$ cat src/rtl/fpu_sequencer_pkg.sv
// Shared definitions for the FP instruction sequencer: op codes, the fixed
// arithmetic-core latency table and the sequencer state encoding.
package fpu_sequencer_pkg;

    localparam logic [3:0] OP_FEQ     = 4'd0;
    localparam logic [3:0] OP_FLT     = 4'd1;
    localparam logic [3:0] OP_FLE     = 4'd2;
    localparam logic [3:0] OP_FLEABS  = 4'd3;
    localparam logic [3:0] OP_FHALF   = 4'd4;
    localparam logic [3:0] OP_FSIGNJ  = 4'd5;
    localparam logic [3:0] OP_FSIGNJN = 4'd6;
    localparam logic [3:0] OP_FSIGNJX = 4'd7;
    localparam logic [3:0] OP_FADD    = 4'd8;
    localparam logic [3:0] OP_FSUB    = 4'd9;
    localparam logic [3:0] OP_FDIV    = 4'd10;
    localparam logic [3:0] OP_FSQRT   = 4'd11;
    localparam logic [3:0] OP_FCVTWS  = 4'd12;
    localparam logic [3:0] OP_FCVTSW  = 4'd13;
    localparam logic [3:0] OP_FMUL    = 4'd14;
    localparam logic [3:0] OP_FONE    = 4'd15;

    typedef enum logic [1:0] {
        ST_IDLE = 2'd0,
        ST_BUSY = 2'd1,
        ST_DONE = 2'd2
    } state_t;

    // Cycles from core_start to the cycle in which core_result is captured.
    function automatic logic [3:0] op_latency(input logic [3:0] op);
        logic [3:0] lat;
        case (op)
            OP_FADD, OP_FSUB:              lat = 4'd3;
            OP_FDIV, OP_FSQRT:             lat = 4'd10;
            OP_FMUL, OP_FCVTWS, OP_FCVTSW: lat = 4'd2;
            default:                       lat = 4'd1;
        endcase
        return lat;
    endfunction

endpackage

$ cat src/rtl/fpu_sequencer_if.sv
// Bundle of the upstream instruction port, the external core port and the
// result port. master = instruction/core side, slave = the sequencer.
// Handshake: in_valid presents one instruction; while stall=1 upstream holds
// it stable; out_valid is a single-cycle pulse with out_data/out_rd/out_int_dst.
interface fpu_sequencer_if;
    import fpu_sequencer_pkg::*;

    logic        in_valid;
    logic [3:0]  in_op;
    logic [31:0] in_a;
    logic [31:0] in_b;
    logic [4:0]  in_rd;
    logic        in_int_dst;
    logic        flush;
    logic        stall;
    logic        core_start;
    logic [2:0]  core_op;
    logic [31:0] core_a;
    logic [31:0] core_b;
    logic [31:0] core_result;
    logic        out_valid;
    logic [31:0] out_data;
    logic [4:0]  out_rd;
    logic        out_int_dst;
    logic        busy;
    state_t      dbg_state;

    modport master (
        output in_valid, in_op, in_a, in_b, in_rd, in_int_dst, flush, core_result,
        input  stall, core_start, core_op, core_a, core_b,
        input  out_valid, out_data, out_rd, out_int_dst, busy, dbg_state
    );

    modport slave (
        input  in_valid, in_op, in_a, in_b, in_rd, in_int_dst, flush, core_result,
        output stall, core_start, core_op, core_a, core_b,
        output out_valid, out_data, out_rd, out_int_dst, busy, dbg_state
    );

endinterface

$ cat src/rtl/fpu_sequencer_simple.sv
// Single-cycle FP ops that need no arithmetic core: sign injection, halving
// and sign-magnitude compares (NaN inputs are not supported).
module fpu_simple_unit
    import fpu_sequencer_pkg::*;
(
    input  logic [2:0]  i_op,
    input  logic [31:0] i_a,
    input  logic [31:0] i_b,
    output logic [31:0] o_result
);

    logic       w_both_zero;
    logic       w_eq;
    logic       w_lt;
    logic [7:0] w_exp_dec;

    always_comb begin
        w_both_zero = (i_a[30:0] == 31'd0) && (i_b[30:0] == 31'd0);
        w_eq        = w_both_zero || (i_a == i_b);
        // Opposite signs order by sign alone; equal negative signs reverse the magnitude order.
        if (w_both_zero)            w_lt = 1'b0;
        else if (i_a[31] != i_b[31]) w_lt = i_a[31];
        else if (i_a[31])           w_lt = i_b[30:0] < i_a[30:0];
        else                        w_lt = i_a[30:0] < i_b[30:0];
        w_exp_dec = i_a[30:23] - 8'd1;

        o_result = '0;
        case ({1'b0, i_op})
            OP_FEQ:     o_result[0] = w_eq;
            OP_FLT:     o_result[0] = w_lt;
            OP_FLE:     o_result[0] = w_lt || w_eq;
            OP_FLEABS:  o_result[0] = i_a[30:0] <= i_b[30:0];
            OP_FHALF:   o_result = (i_a[30:23] == 8'd0) ? {i_a[31], 31'd0}
                                                        : {i_a[31], w_exp_dec, i_a[22:0]};
            OP_FSIGNJ:  o_result = {i_b[31], i_a[30:0]};
            OP_FSIGNJN: o_result = {~i_b[31], i_a[30:0]};
            OP_FSIGNJX: o_result = {i_a[31] ^ i_b[31], i_a[30:0]};
            default:    o_result = '0;
        endcase
    end

endmodule

$ cat src/rtl/fpu_sequencer.sv
// Sequences decoded FP instructions: simple ops retire in one cycle, multi-cycle
// ops are launched on the external core and their result captured at a fixed latency.
module fpu_sequencer
    import fpu_sequencer_pkg::*;
(
    input logic           clk,
    input logic           rst,
    fpu_sequencer_if.slave bus
);

    state_t      r_state;
    state_t      w_next;
    logic [3:0]  r_cnt;
    logic [2:0]  r_op;
    logic [31:0] r_a;
    logic [31:0] r_b;
    logic        r_simple_v;
    logic [31:0] r_out_data;
    logic [4:0]  r_out_rd;
    logic        r_out_int_dst;
    logic        w_launch;
    logic        w_simple;
    logic        w_capture;
    logic        w_stall;
    logic        w_done_v;
    logic [31:0] w_simple_res;

    fpu_simple_unit u_simple (
        .i_op     (bus.in_op[2:0]),
        .i_a      (bus.in_a),
        .i_b      (bus.in_b),
        .o_result (w_simple_res)
    );

    // rst gates acceptance so combinational launch outputs read zero while in reset.
    always_comb begin
        w_next    = r_state;
        w_launch  = 1'b0;
        w_simple  = 1'b0;
        w_capture = 1'b0;
        w_stall   = 1'b0;
        w_done_v  = 1'b0;
        case (r_state)
            ST_IDLE: begin
                if (!rst && bus.in_valid && !bus.flush) begin
                    if (bus.in_op[3]) begin
                        w_launch = 1'b1;
                        w_stall  = 1'b1;
                        w_next   = ST_BUSY;
                    end else begin
                        w_simple = 1'b1;
                    end
                end
            end
            ST_BUSY: begin
                if (bus.flush) begin
                    w_next = ST_IDLE;
                end else begin
                    w_stall = 1'b1;
                    if (r_cnt == 4'd0) begin
                        w_capture = 1'b1;
                        w_next    = ST_DONE;
                    end
                end
            end
            ST_DONE: begin
                w_done_v = !bus.flush;
                w_next   = ST_IDLE;
            end
            default: w_next = ST_IDLE;
        endcase
    end

    always_ff @(posedge clk or posedge rst) begin
        if (rst) r_state <= ST_IDLE;
        else     r_state <= w_next;
    end

    always_ff @(posedge clk or posedge rst) begin
        if (rst) begin
            r_cnt         <= '0;
            r_op          <= '0;
            r_a           <= '0;
            r_b           <= '0;
            r_simple_v    <= 1'b0;
            r_out_data    <= '0;
            r_out_rd      <= '0;
            r_out_int_dst <= 1'b0;
        end else begin
            r_simple_v <= w_simple;
            if (w_launch) begin
                r_cnt         <= op_latency(bus.in_op) - 4'd1;
                r_op          <= bus.in_op[2:0];
                r_a           <= bus.in_a;
                r_b           <= bus.in_b;
                r_out_rd      <= bus.in_rd;
                r_out_int_dst <= bus.in_int_dst;
            end else if (r_state == ST_BUSY && !bus.flush && r_cnt != 4'd0) begin
                r_cnt <= r_cnt - 4'd1;
            end
            if (w_simple) begin
                r_out_data    <= w_simple_res;
                r_out_rd      <= bus.in_rd;
                r_out_int_dst <= bus.in_int_dst;
            end
            if (w_capture) r_out_data <= bus.core_result;
        end
    end

    // Operands are shown straight from the input in the launch cycle, then from the latches.
    assign bus.stall       = w_stall;
    assign bus.core_start  = w_launch;
    assign bus.core_op     = w_launch ? bus.in_op[2:0] : r_op;
    assign bus.core_a      = w_launch ? bus.in_a : r_a;
    assign bus.core_b      = w_launch ? bus.in_b : r_b;
    assign bus.out_valid   = r_simple_v || w_done_v;
    assign bus.out_data    = r_out_data;
    assign bus.out_rd      = r_out_rd;
    assign bus.out_int_dst = r_out_int_dst;
    assign bus.busy        = (r_state != ST_IDLE);
    assign bus.dbg_state   = r_state;

endmodule

$ cat src/flat_wrapper.sv
// flat-port wrapper written by rule: the top's interface ports become plain ports
module fpu_sequencer_flat import fpu_sequencer_pkg::*;
  (clk, rst, bus_in_valid, bus_in_op, bus_in_a, bus_in_b, bus_in_rd, bus_in_int_dst, bus_flush, bus_core_result, bus_stall, bus_core_start, bus_core_op, bus_core_a, bus_core_b, bus_out_valid, bus_out_data, bus_out_rd, bus_out_int_dst, bus_busy, bus_dbg_state);
  fpu_sequencer_if bus_i ();
  input logic clk;
  input logic rst;
  input wire logic [$bits(bus_i.in_valid)-1:0] bus_in_valid;
  input wire logic [$bits(bus_i.in_op)-1:0] bus_in_op;
  input wire logic [$bits(bus_i.in_a)-1:0] bus_in_a;
  input wire logic [$bits(bus_i.in_b)-1:0] bus_in_b;
  input wire logic [$bits(bus_i.in_rd)-1:0] bus_in_rd;
  input wire logic [$bits(bus_i.in_int_dst)-1:0] bus_in_int_dst;
  input wire logic [$bits(bus_i.flush)-1:0] bus_flush;
  input wire logic [$bits(bus_i.core_result)-1:0] bus_core_result;
  output wire logic [$bits(bus_i.stall)-1:0] bus_stall;
  output wire logic [$bits(bus_i.core_start)-1:0] bus_core_start;
  output wire logic [$bits(bus_i.core_op)-1:0] bus_core_op;
  output wire logic [$bits(bus_i.core_a)-1:0] bus_core_a;
  output wire logic [$bits(bus_i.core_b)-1:0] bus_core_b;
  output wire logic [$bits(bus_i.out_valid)-1:0] bus_out_valid;
  output wire logic [$bits(bus_i.out_data)-1:0] bus_out_data;
  output wire logic [$bits(bus_i.out_rd)-1:0] bus_out_rd;
  output wire logic [$bits(bus_i.out_int_dst)-1:0] bus_out_int_dst;
  output wire logic [$bits(bus_i.busy)-1:0] bus_busy;
  output wire logic [$bits(bus_i.dbg_state)-1:0] bus_dbg_state;
  assign bus_i.in_valid = bus_in_valid;
  assign bus_i.in_op = bus_in_op;
  assign bus_i.in_a = bus_in_a;
  assign bus_i.in_b = bus_in_b;
  assign bus_i.in_rd = bus_in_rd;
  assign bus_i.in_int_dst = bus_in_int_dst;
  assign bus_i.flush = bus_flush;
  assign bus_i.core_result = bus_core_result;
  assign bus_stall = bus_i.stall;
  assign bus_core_start = bus_i.core_start;
  assign bus_core_op = bus_i.core_op;
  assign bus_core_a = bus_i.core_a;
  assign bus_core_b = bus_i.core_b;
  assign bus_out_valid = bus_i.out_valid;
  assign bus_out_data = bus_i.out_data;
  assign bus_out_rd = bus_i.out_rd;
  assign bus_out_int_dst = bus_i.out_int_dst;
  assign bus_busy = bus_i.busy;
  assign bus_dbg_state = bus_i.dbg_state;
  fpu_sequencer u_core (.clk(clk), .rst(rst), .bus(bus_i));
endmodule
$ cat config.mk
export PLATFORM = ihp-sg13g2
export DESIGN_NAME = fpu_sequencer_flat
export DESIGN_NICKNAME = d
export VERILOG_FILES = /design/src/rtl/fpu_sequencer_pkg.sv /design/src/rtl/fpu_sequencer_if.sv /design/src/rtl/fpu_sequencer_simple.sv /design/src/rtl/fpu_sequencer.sv /design/src/flat_wrapper.sv
export SDC_FILE = /design/constraint.sdc
export NUM_CORES = 1
export LEC_CHECK = 0
export BUFFER_PORTS_ARGS = -buffer_cell sg13g2_buf_2
export CORE_AREA = 20 20 173 176
export DETAILED_ROUTE_END_ITERATION = 10
export DIE_AREA = 0 0 193 196
export GPL_TIMING_DRIVEN = 0
export PLACE_DENSITY_LB_ADDON = 0.25
export SLEW_MARGIN = 15
export SYNTH_ARGS = -nofsm -noshare
export SYNTH_HDL_FRONTEND = slang
export SYNTH_SLANG_ARGS = --single-unit
$ cat constraint.sdc
create_clock -name clk -period 2.5 [get_ports clk]
set_input_delay 0.375 -clock clk [delete_from_list [all_inputs] [get_ports clk]]
set_output_delay 0.375 -clock clk [all_outputs]
set_load 0.05 [all_outputs]
==> impl_metrics.toml, run 1 <==
[worst_hold_path]
worst_hold_path_type = "in2reg"
hp-start = "bus_core_result[23]"
timing.hold.worst_endpoint = "u_core.bus.out_data[23]$_DFFE_PP0P_"
holdPathStages = 3

[setup_path]
crit_path_top_delay_cell = "sg13g2_buf_1"
cpMostUsedCell = "sg13g2_buf_1"
critPathMaxStageDelay_ns = 0.27
regToRegStartpoint = "u_core.bus.dbg_state[0]$_DFFE_PP0P_"
timing_worst_setup_path_type = "reg2out"
reg2reg_setup_slack_ns = 0.69
cp_cell_sequence = "nor2_2, nand3_1, buf_4, inv_1, nand2_1, buf_1, buf_4, buf_1, buf_1, mux2_1, buf_2"
setup.worst_path.start_class = "flip-flop"
required_ns = 2.12
timing.critical_path.arrival_ns = 1.94
critical_path_peak_fanout = 8
critPathCaptureType = "primary output"
r2r_end = "u_core.bus.out_data[1]$_DFFE_PP0P_"
timing.reg2reg.worst_path_depth = 11

[drt]
wl_metal4_um = 1250
wl_metal3_um = 14700
first_iter_violations = 262
highest-signal-layer = "Metal5"
drtAntennaViolNets = 0
vias = 5513
drtPass1Iterations = 4
detail_route.wirelength_um = 31100
avgRoutedWirePerCell_um = 36.4
drcViolationCount = 0
vias_per_cell = 6.44
detail_route.wirelength.metal2_um = 15100

[clock_network]
clock_pin_transition_on_the_worst_setup_and_hold_timing_paths_ns = 0.03
clk_latency_ns = 0.30
cts_tree = "built"
cts-buffers-inserted = 17
clk_root_buffer_cell = "sg13g2_buf_8"
hold_buffers = 0
cts_sinks = 112
h-tree-depth = 4
max-clock-path-buffers = 2

[yosys]
syn-instance-count = 589
cell_accounting_for_the_most_synthesized_area = "sg13g2_dfrbpq_1"
synth_common_cells = "sg13g2_dfrbpq_1 (112), sg13g2_mux2_1 (57), sg13g2_o21ai_1 (49)"
syn_area_um2 = 10700
synth_top_cells_by_area = "sg13g2_dfrbpq_1 (51%), sg13g2_mux2_1 (9.6%), sg13g2_a221oi_1 (4.6%)"
synth_seq_area_share = 0.511
synthDominantCellAreaShare = 0.511
synth_cell_types = 32
yosysWarningCount = 1
syn_area_per_cell_um2 = 18.2
yosys_register_bits = 112
synth_top_flop_cell = "sg13g2_dfrbpq_1"
mappedNetlistNets = 699
synthMostInstantiatedCell = "sg13g2_dfrbpq_1"

[global_route]
first_pass_grt_wire_length_um = 45000
global_route.overflow_total = 0
first_global_vias = 5841
global_route.usage.total = 0.109
grt_antenna_before_repair = 0
maximum_number_of_pins_on_one_net_before_global_route_repair = 17

[placement]
routability_congestion_estimate_from_global_placement = 0.601
numPortBuffers = 204
dp_hpwl_um = 26000

[cells_and_area]
syn_to_final_growth_pct = 27.7
nets = 968
fillerInstances = 1227
n_antenna_cell = 0
drive_above_1_share = 0.292

[sta]
finClkSkew_ns = 0.00759
worst-slew-pin-transition_ns = 0.349
unrepaired_setup_endpoints_after_global_routing = "false"
period_minus_slack_ns = 2.31
fin_crit_sh = 0.924
fanout_violations = 1
timing.final.max_slew_violations = 0
timing.final.setup_violations = 0
max_freq_mhz = 433
report.final.hold_viol_count = 0
fin_hold_ws_ns = 0.229
slew_headroom = 0.861

[pwr]
p_int_mw = 4.57
power_density_nw_per_um2 = 469
power_leakage_nw = 682
total_power_mw = 6.44
sw_frac_of_total = 0.289
power.share.sequential = 0.491
clock_power_share = 0.227
combPwrFrac = 0.282
power.net_switching_mw = 1.86
irDropWorstVdd_mv = 5.30

[die]
die_outline_area_um2 = 37800
floorplan.io_pins = 221
initial_utilization = 0.466
die_width_um = 193
num_rows = 40
floorplan.die.height_um = 196
core_area_um2 = 23100
nWellTaps = 0

[status]
failed_checks = "max-fanout violations"
status = "finished with violations"

[flow_run]
timing.max_cap.violations = 0
## cells in the final DEF (no fill, tap or decap)
cell,n
sg13g2_buf_4,9
sg13g2_xor2_1,8
sg13g2_and3_1,23
sg13g2_or2_1,5
sg13g2_buf_1,66
sg13g2_nand2_1,36
sg13g2_xnor2_1,13
sg13g2_nand3b_1,3
sg13g2_nand3_1,13
sg13g2_nor2_1,21
sg13g2_a221oi_1,34
sg13g2_nand4_1,7
sg13g2_a21o_1,7
sg13g2_and4_1,2
sg13g2_dfrbpq_1,112
sg13g2_nor3_1,9
sg13g2_nor4_1,20
sg13g2_inv_1,44
sg13g2_and2_1,4
sg13g2_buf_2,208
sg13g2_a21oi_1,25
sg13g2_nor4_2,3
sg13g2_buf_16,18
sg13g2_a22oi_1,4
sg13g2_nand2b_1,26
sg13g2_or3_1,2
sg13g2_nor2b_1,16
sg13g2_inv_2,2
sg13g2_buf_8,8
sg13g2_a21oi_2,1
sg13g2_mux2_1,57
sg13g2_nor2_2,1
sg13g2_o21ai_1,49
## layer usage
metal | up-vias | track usage
Metal2 | 2611 | 0.251
Metal3 | 186 | 0.186
Metal4 | 5 | 0.00557
Metal1 | 2711 | -
Metal5 | - | 0
## what timing repair did
action                                  in CTS  in global routing
endpoints found under the setup margin       8                 33
setup buffers                                1                  1
gates cloned                                 0                  0
resized for setup                            5                  5
pin swaps                                    1                  2
## kinds of logic (layout without fill, tap and decap cells)
family,count (synthesis),count (layout),synth area share
XOR/XNOR,21,21,0.0284
AND/OR/NAND/NOR,191,191,0.170
flip-flops,112,112,0.511
buffers and inverters,88,355,0.0728
multiplexers,57,57,0.0962
AO/OA/AOI/OAI,120,120,0.122
## per-stage QoR
stage          TNS [ns]  std cells  utilization  cell area (µm²)  setup slack (ns)
2_1_floorplan         0        589            -            10700             0.546
3_3_place_gp          0        793        0.546            12600             0.233
3_5_place_dp     -0.502        837        0.560            12900           -0.0994
4_1_cts               0        855        0.593            13700           0.00753
5_1_grt               0        856        0.595            13700            0.0155
6_report              0        856        0.595            13700             0.189
## critical path: cells and delay by family (launching register included)
| kind | cells | cell delay [ns] |
|---|---|---|
| DFF | 1 | 0.23 |
| muxes | 1 | 0.24 |
| buffers and inverters | 7 | 1.02 |
| and+or+nand+nor | 3 | 0.16 |
## registers in the layout (all words and copies together), names as in the netlist
| name | cells |
|---|---|
| u_core.bus.out_int_dst | 1 |
| u_core.r_simple_v | 1 |
| u_core.r_op | 3 |
| u_core.r_b | 32 |
| u_core.bus.out_rd | 5 |
| u_core.bus.out_data | 32 |
| u_core.r_a | 32 |
| u_core.r_cnt | 4 |
| u_core.bus.dbg_state | 2 |
## area by class of cell
type | instances | area [µm²] | area share
Timing Repair Buffer | 250 | 2220 | 0.162
Sequential cell | 112 | 5490 | 0.400
Inverter | 46 | 254 | 0.0185
Clock buffer | 17 | 749 | 0.0546
Buffer | 42 | 535 | 0.0390
Multi-Input combinational cell | 389 | 4480 | 0.327
## worst max path at each step
stage / to / startpoint / cells after the start
after global routing: bus_core_b[7] / u_core.bus.dbg_state[0]$_DFFE_PP0P_ / 11
after CTS: bus_core_b[9] / u_core.bus.dbg_state[0]$_DFFE_PP0P_ / 13
after global placement: bus_core_b[5] / bus_flush / 11
final: bus_core_b[14] / u_core.bus.dbg_state[0]$_DFFE_PP0P_ / 11
after detailed placement: bus_core_b[29] / bus_flush / 14
after floorplan: bus_core_b[10] / bus_flush / 9
## power by group through the flow
stage	Clock (mW)	Combinational (mW)	Sequential (mW)
after global routing	1.55	1.92	3.18
after floorplan	0	0.918	3.46
after global placement	0	1.77	3.17
after CTS	1.48	1.82	3.16
final	1.46	1.82	3.16
after detailed placement	0	1.81	3.18
No activity file was read; power rests on OpenSTA's default activity.
==> run 2, diff against run 1 <==
--- a/config.mk
+++ b/config.mk
@@ -10,7 +10,7 @@
 export DETAILED_ROUTE_END_ITERATION = 10
 export DIE_AREA = 0 0 193 196
 export GPL_TIMING_DRIVEN = 0
-export PLACE_DENSITY_LB_ADDON = 0.25
+export PLACE_DENSITY = 0.74
 export SLEW_MARGIN = 15
 export SYNTH_ARGS = -nofsm -noshare
 export SYNTH_HDL_FRONTEND = slang
==> impl_metrics.toml, run 2 (synthesis results as in run 1) <==
[clock_network]
max-clock-path-buffers = 2
cts_sinks = 112
hold_buffers = 0
cts-buffers-inserted = 17
h-tree-depth = 4
clk_latency_ns = 0.30
clock_pin_transition_on_the_worst_setup_and_hold_timing_paths_ns = 0.03
cts_tree = "built"
clk_root_buffer_cell = "sg13g2_buf_8"

[sta]
timing.final.setup_violations = 0
timing.final.ws_setup_ns = 0.213
period_minus_slack_ns = 2.29
finClkSkew_ns = 0.00320
worst-slew-pin-transition_ns = 0.366
fin_crit_sh = 0.915
fin_hold_ws_ns = 0.246
slew_headroom = 0.854
timing.final.max_slew_violations = 0
fanout_violations = 1
report.final.hold_viol_count = 0
max_freq_mhz = 437

[die]
floorplan.die.height_um = 196
nWellTaps = 0
die_width_um = 193
initial_utilization = 0.466
num_rows = 40
core_area_um2 = 23100
die_outline_area_um2 = 37800
floorplan.io_pins = 221

[cells_and_area]
layout.cells.most_common_list = "sg13g2_buf_2 (206), sg13g2_dfrbpq_1 (112), sg13g2_buf_1 (66)"
final_common_cell = "sg13g2_buf_2"
syn_to_final_growth_pct = 27.8
nets = 968
n_antenna_cell = 0
drive_above_1_share = 0.291

[drt]
wl_metal4_um = 1240
drtPass1Iterations = 4
first_iter_violations = 303
drtAntennaViolNets = 0
vias_per_cell = 6.54
drcViolationCount = 0
avgRoutedWirePerCell_um = 36.4
wl_metal3_um = 14600
detail_route.wirelength_um = 31100
vias = 5602
detail_route.wirelength.metal2_um = 15300

[pwr]
total_power_mw = 6.45
power_density_nw_per_um2 = 470
power_leakage_nw = 687
irDropWorstVdd_mv = 6.43

[setup_path]
reg2reg_setup_slack_ns = 0.71
timing.critical_path.arrival_ns = 1.91
r2r_end = "u_core.bus.out_data[5]$_DFFE_PP0P_"
critical_path_peak_fanout = 8
timing_worst_setup_path_type = "reg2out"
critPathCaptureType = "primary output"
regToRegStartpoint = "u_core.bus.dbg_state[0]$_DFFE_PP0P_"
timing.reg2reg.worst_path_depth = 11
required_ns = 2.12
setup.worst_path.start_class = "flip-flop"

[global_route]
first_global_vias = 5720
grt_antenna_before_repair = 0
global_route.usage.total = 0.109
global_route.overflow_total = 0
first_pass_grt_wire_length_um = 45100
maximum_number_of_pins_on_one_net_before_global_route_repair = 17

[flow_run]
timing.max_cap.violations = 0

[worst_hold_path]
timing.hold.worst_endpoint = "u_core.bus.out_data[23]$_DFFE_PP0P_"
worst_hold_path_type = "in2reg"
holdPathStages = 3
hp-start = "bus_core_result[23]"

[placement]
numPortBuffers = 204
place_worst_setup_slack_ns = -0.0627
routability_congestion_estimate_from_global_placement = 0.597
dp_hpwl_um = 26000

[status]
failed_checks = "max-fanout violations"
status = "finished with violations"
[run 2: changes by cell type in the layout (fill, tap and decap cells not counted)]
| cell | delta |
|---|---|
| sg13g2_buf_2 | -2 |
| sg13g2_buf_4 | +2 |
| sg13g2_nor2_1 | +1 |
| sg13g2_nor2_2 | -1 |
[run 2: report_power, final]
group,switching [mW],internal (mW)
logic,1.25,0.579
clock network,0.509,0.959
registers,0.119,3.04
[run 2: per-layer routing]
layer | up-vias | GRT usage | share of wire
Metal5 | - | 0 | 0.00064
Metal4 | 4 | 0.00139 | 0.040
Metal1 | 2708 | - | -
Metal2 | 2687 | 0.260 | 0.49
Metal3 | 203 | 0.183 | 0.47
[run 2: stage by stage]
step / std cells / TNS, ns / util / area, µm²
3_5_place_dp: 837 / -0.359 / 0.560 / 12900
4_1_cts: 854 / 0 / 0.593 / 13700
5_1_grt: 856 / -0.00314 / 0.595 / 13700
3_3_place_gp: 793 / 0 / 0.546 / 12600
2_1_floorplan: 589 / 0 / - / 10700
6_report: 856 / 0 / 0.595 / 13700
[run 2: how the worst max path moves through the flow]
stage                                              startpoint        endpoint  cells after the start
after global routing      u_core.bus.dbg_state[0]$_DFFE_PP0P_  bus_core_b[29]                     13
after detailed placement                            bus_flush   bus_core_b[4]                     14
after CTS                 u_core.bus.dbg_state[0]$_DFFE_PP0P_   bus_core_b[4]                     13
after floorplan                                     bus_flush  bus_core_b[10]                      9
after global placement                              bus_flush   bus_core_b[4]                     11
final                     u_core.bus.dbg_state[0]$_DFFE_PP0P_   bus_core_b[9]                     13
[run 2: cell type report]
type	instances	area, µm²
sequential	112	5490
fill	1194	9350
clock buffer	17	749
inverter	46	254
timing repair buffer	250	2230
multi-input combinational	389	4480
buffer	42	535
[run 2: worst max-delay path: stages (launching register included)]
cell             delay [ns]
sg13g2_dfrbpq_1        0.19
sg13g2_nor2_1          0.09
sg13g2_nand3_1         0.09
sg13g2_buf_4           0.12
sg13g2_inv_1           0.04
sg13g2_nand2_1         0.05
sg13g2_buf_1           0.11
sg13g2_buf_4           0.12
sg13g2_buf_2           0.10
sg13g2_buf_2           0.13
sg13g2_buf_1           0.12
sg13g2_buf_4           0.12
sg13g2_o21ai_1         0.13
sg13g2_buf_2           0.19
[run 2: timing repair]
item	4_1_cts	5_1_grt
setup endpoints to repair	8	18
endpoints found under the hold margin	0	0
pin swaps	0	3
gates resized for setup	5	6
setup buffers	0	2
==> run 3, diff against run 2 <==
--- a/config.mk
+++ b/config.mk
@@ -6,9 +6,9 @@
 export NUM_CORES = 1
 export LEC_CHECK = 0
 export BUFFER_PORTS_ARGS = -buffer_cell sg13g2_buf_2
-export CORE_AREA = 20 20 173 176
+export CORE_AREA = 35 35 188 191
 export DETAILED_ROUTE_END_ITERATION = 10
-export DIE_AREA = 0 0 193 196
+export DIE_AREA = 0 0 223 226
 export GPL_TIMING_DRIVEN = 0
 export PLACE_DENSITY = 0.74
 export SLEW_MARGIN = 15
==> constraint.sdc (replaced) <==
create_clock -name clk -period 2.5 [get_ports clk]
set_input_delay 0.25 -clock clk [delete_from_list [all_inputs] [get_ports clk]]
set_output_delay 0.25 -clock clk [all_outputs]
set_load 0.05 [all_outputs]
==> impl_metrics.toml, run 3 (synthesis results as in run 1) <==
[cells_and_area]
layout.cells.most_common_list = "sg13g2_buf_2 (211), sg13g2_dfrbpq_1 (112), sg13g2_buf_1 (66)"
design_area_um2 = 13700
drive_above_1_share = 0.290
final_common_cell = "sg13g2_buf_2"
n_antenna_cell = 0
multi_input_comb_area_um2 = 4480
fillerInstances = 1206
nets = 968
syn_to_final_growth_pct = 27.5
total_area_of_sequential_cells_um2 = 5490

[pwr]
power.net_switching_mw = 1.91
p_int_mw = 4.57
combPwrFrac = 0.286
clock_power_share = 0.227
total_power_mw = 6.48
power_density_nw_per_um2 = 473
power.share.sequential = 0.487
irDropWorstVdd_mv = 8.83
sw_frac_of_total = 0.294
power_leakage_nw = 688

[drt]
avgRoutedWirePerCell_um = 40.5
first_iter_violations = 351
drtAntennaViolNets = 0
vias = 5650
drtPass1Iterations = 4
drcViolationCount = 0
vias_per_cell = 6.60
detail_route.wirelength_um = 34700

[global_route]
maximum_number_of_pins_on_one_net_before_global_route_repair = 17
global_route.overflow_total = 0
first_pass_grt_wire_length_um = 48500
grt_antenna_before_repair = 0
first_global_vias = 5913
global_route.usage.total = 0.0892

[status]
status = "finished with violations"
failed_checks = "max-fanout violations"

[setup_path]
timing.critical_path.arrival_ns = 2.04
timing_worst_setup_path_type = "reg2out"
crit_path_top_delay_cell = "sg13g2_dfrbpq_1"
critical_path.n_buffers_inverters = 9
cpMostUsedCell = "sg13g2_buf_2"
regToRegStartpoint = "u_core.bus.dbg_state[1]$_DFFE_PP0P_"
setup.worst_path.start_class = "flip-flop"
critPathMaxStageDelay_ns = 0.19
required_ns = 2.25
crit_start = "u_core.bus.dbg_state[0]$_DFFE_PP0P_"
critical_path_peak_fanout = 8
cp_cell_sequence = "nor2_1, nand3_1, buf_2, inv_1, nand2_1, buf_1, buf_2, buf_2, buf_2, buf_1, buf_2, o21ai_1, buf_4"
critical_path.top_delay_family = "buffers and inverters"
critPathCaptureType = "primary output"

[worst_hold_path]
worst_hold_path_type = "in2reg"
hp-start = "bus_core_result[29]"

[die]
floorplan.die.height_um = 226
nWellTaps = 0
floorplan.io_pins = 221
core_area_um2 = 23100
die_width_um = 223
die_outline_area_um2 = 50400
initial_utilization = 0.466
num_rows = 40

[sta]
fanout_violations = 1
period_minus_slack_ns = 2.29
fin_crit_sh = 0.915
max_freq_mhz = 437
setup_tns_ns = 0
worst-slew-pin-transition_ns = 0.331
timing.final.max_slew_violations = 0
timing.final.ws_setup_ns = 0.212
slew_headroom = 0.868
unrepaired_setup_endpoints_after_global_routing = "false"
fin_hold_ws_ns = 0.113
finClkSkew_ns = 0.00803
timing.final.setup_violations = 0
report.final.hold_viol_count = 0

[clock_network]
clock_pin_transition_on_the_worst_setup_and_hold_timing_paths_ns = 0.03
cts-buffers-inserted = 17
h-tree-depth = 4
cts_sinks = 112
cts_tree = "built"
clk_latency_ns = 0.30
max-clock-path-buffers = 2
clk_root_buffer_cell = "sg13g2_buf_8"

[placement]
numPortBuffers = 204
dp_hpwl_um = 29400
dpl_cell_area_um2 = 12900
routability_congestion_estimate_from_global_placement = 0.601
place_worst_setup_slack_ns = 0.163

[flow_run]
timing.max_cap.violations = 0
## run 3: cell count changes in the layout (fill, tap and decap cells not counted)
cell / before / now
sg13g2_inv_1: 44 / 45
sg13g2_buf_4: 11 / 6
sg13g2_inv_2: 2 / 1
sg13g2_buf_2: 206 / 211
## run 3: area by class of cell
cell class	count	area share
inverter	46	0.0184
multi-input combinational	389	0.327
clock buffer	17	0.0547
timing repair buffer	250	0.161
sequential	112	0.400
buffer	42	0.0387
## run 3: power groups by stage
stage / registers [mW] / logic (mW) / clock network, mW
final: 3.16 / 1.86 / 1.47
after global routing: 3.18 / 1.97 / 1.55
after CTS: 3.16 / 1.87 / 1.49
after detailed placement: 3.18 / 1.86 / 0
after global placement: 3.18 / 1.81 / 0
after floorplan: 3.47 / 0.918 / 0
## run 3: path summary, 6_finish.rpt
path                                                        to  slack, ns  depth (start not counted)
max                                              bus_core_b[9]       0.21                         13
min                        u_core.bus.out_data[29]$_DFFE_PP0P_       0.11                          3
max reg2reg                u_core.bus.out_data[17]$_DFFE_PP0P_       0.64                         10
min reg2reg                u_core.bus.out_data[25]$_DFFE_PP0P_       0.29                          2
max in group asynchronous  u_core.bus.out_data[28]$_DFFE_PP0P_       1.40                          6
min in group asynchronous              u_core.r_a[9]$_DFF_PP0_       0.49                          4
## run 3: worst reg2reg max path: stages (launching register included)
cell	delay (ns)
sg13g2_dfrbpq_1	0.20
sg13g2_nand2b_1	0.11
sg13g2_nor4_1	0.21
sg13g2_nand2_1	0.09
sg13g2_buf_1	0.19
sg13g2_inv_2	0.11
sg13g2_buf_1	0.24
sg13g2_buf_2	0.18
sg13g2_buf_1	0.21
sg13g2_a221oi_1	0.15
sg13g2_inv_1	0.05
## run 3: metrics by stage
step | util | instances
after floorplan | - | 589
after global placement | 0.546 | 793
after detailed placement | 0.560 | 839
after CTS | 0.593 | 856
after global routing | 0.594 | 856
final | 0.594 | 856
## run 3: routing by layer
| layer | vias up | track usage | wire length [µm] |
|---|---|---|---|
| Metal1 | 2703 | - | - |
| Metal2 | 2725 | 0.203 | 16700 |
| Metal3 | 212 | 0.155 | 16600 |
| Metal4 | 10 | 0.00196 | 1270 |
| Metal5 | - | 0 | 79 |
## run 3: what timing repair did
action                     4_1_cts  5_1_grt
setup buffers                    0        0
hold buffers                     0        0
setup endpoints to repair        8        8
gates resized for setup          1        5
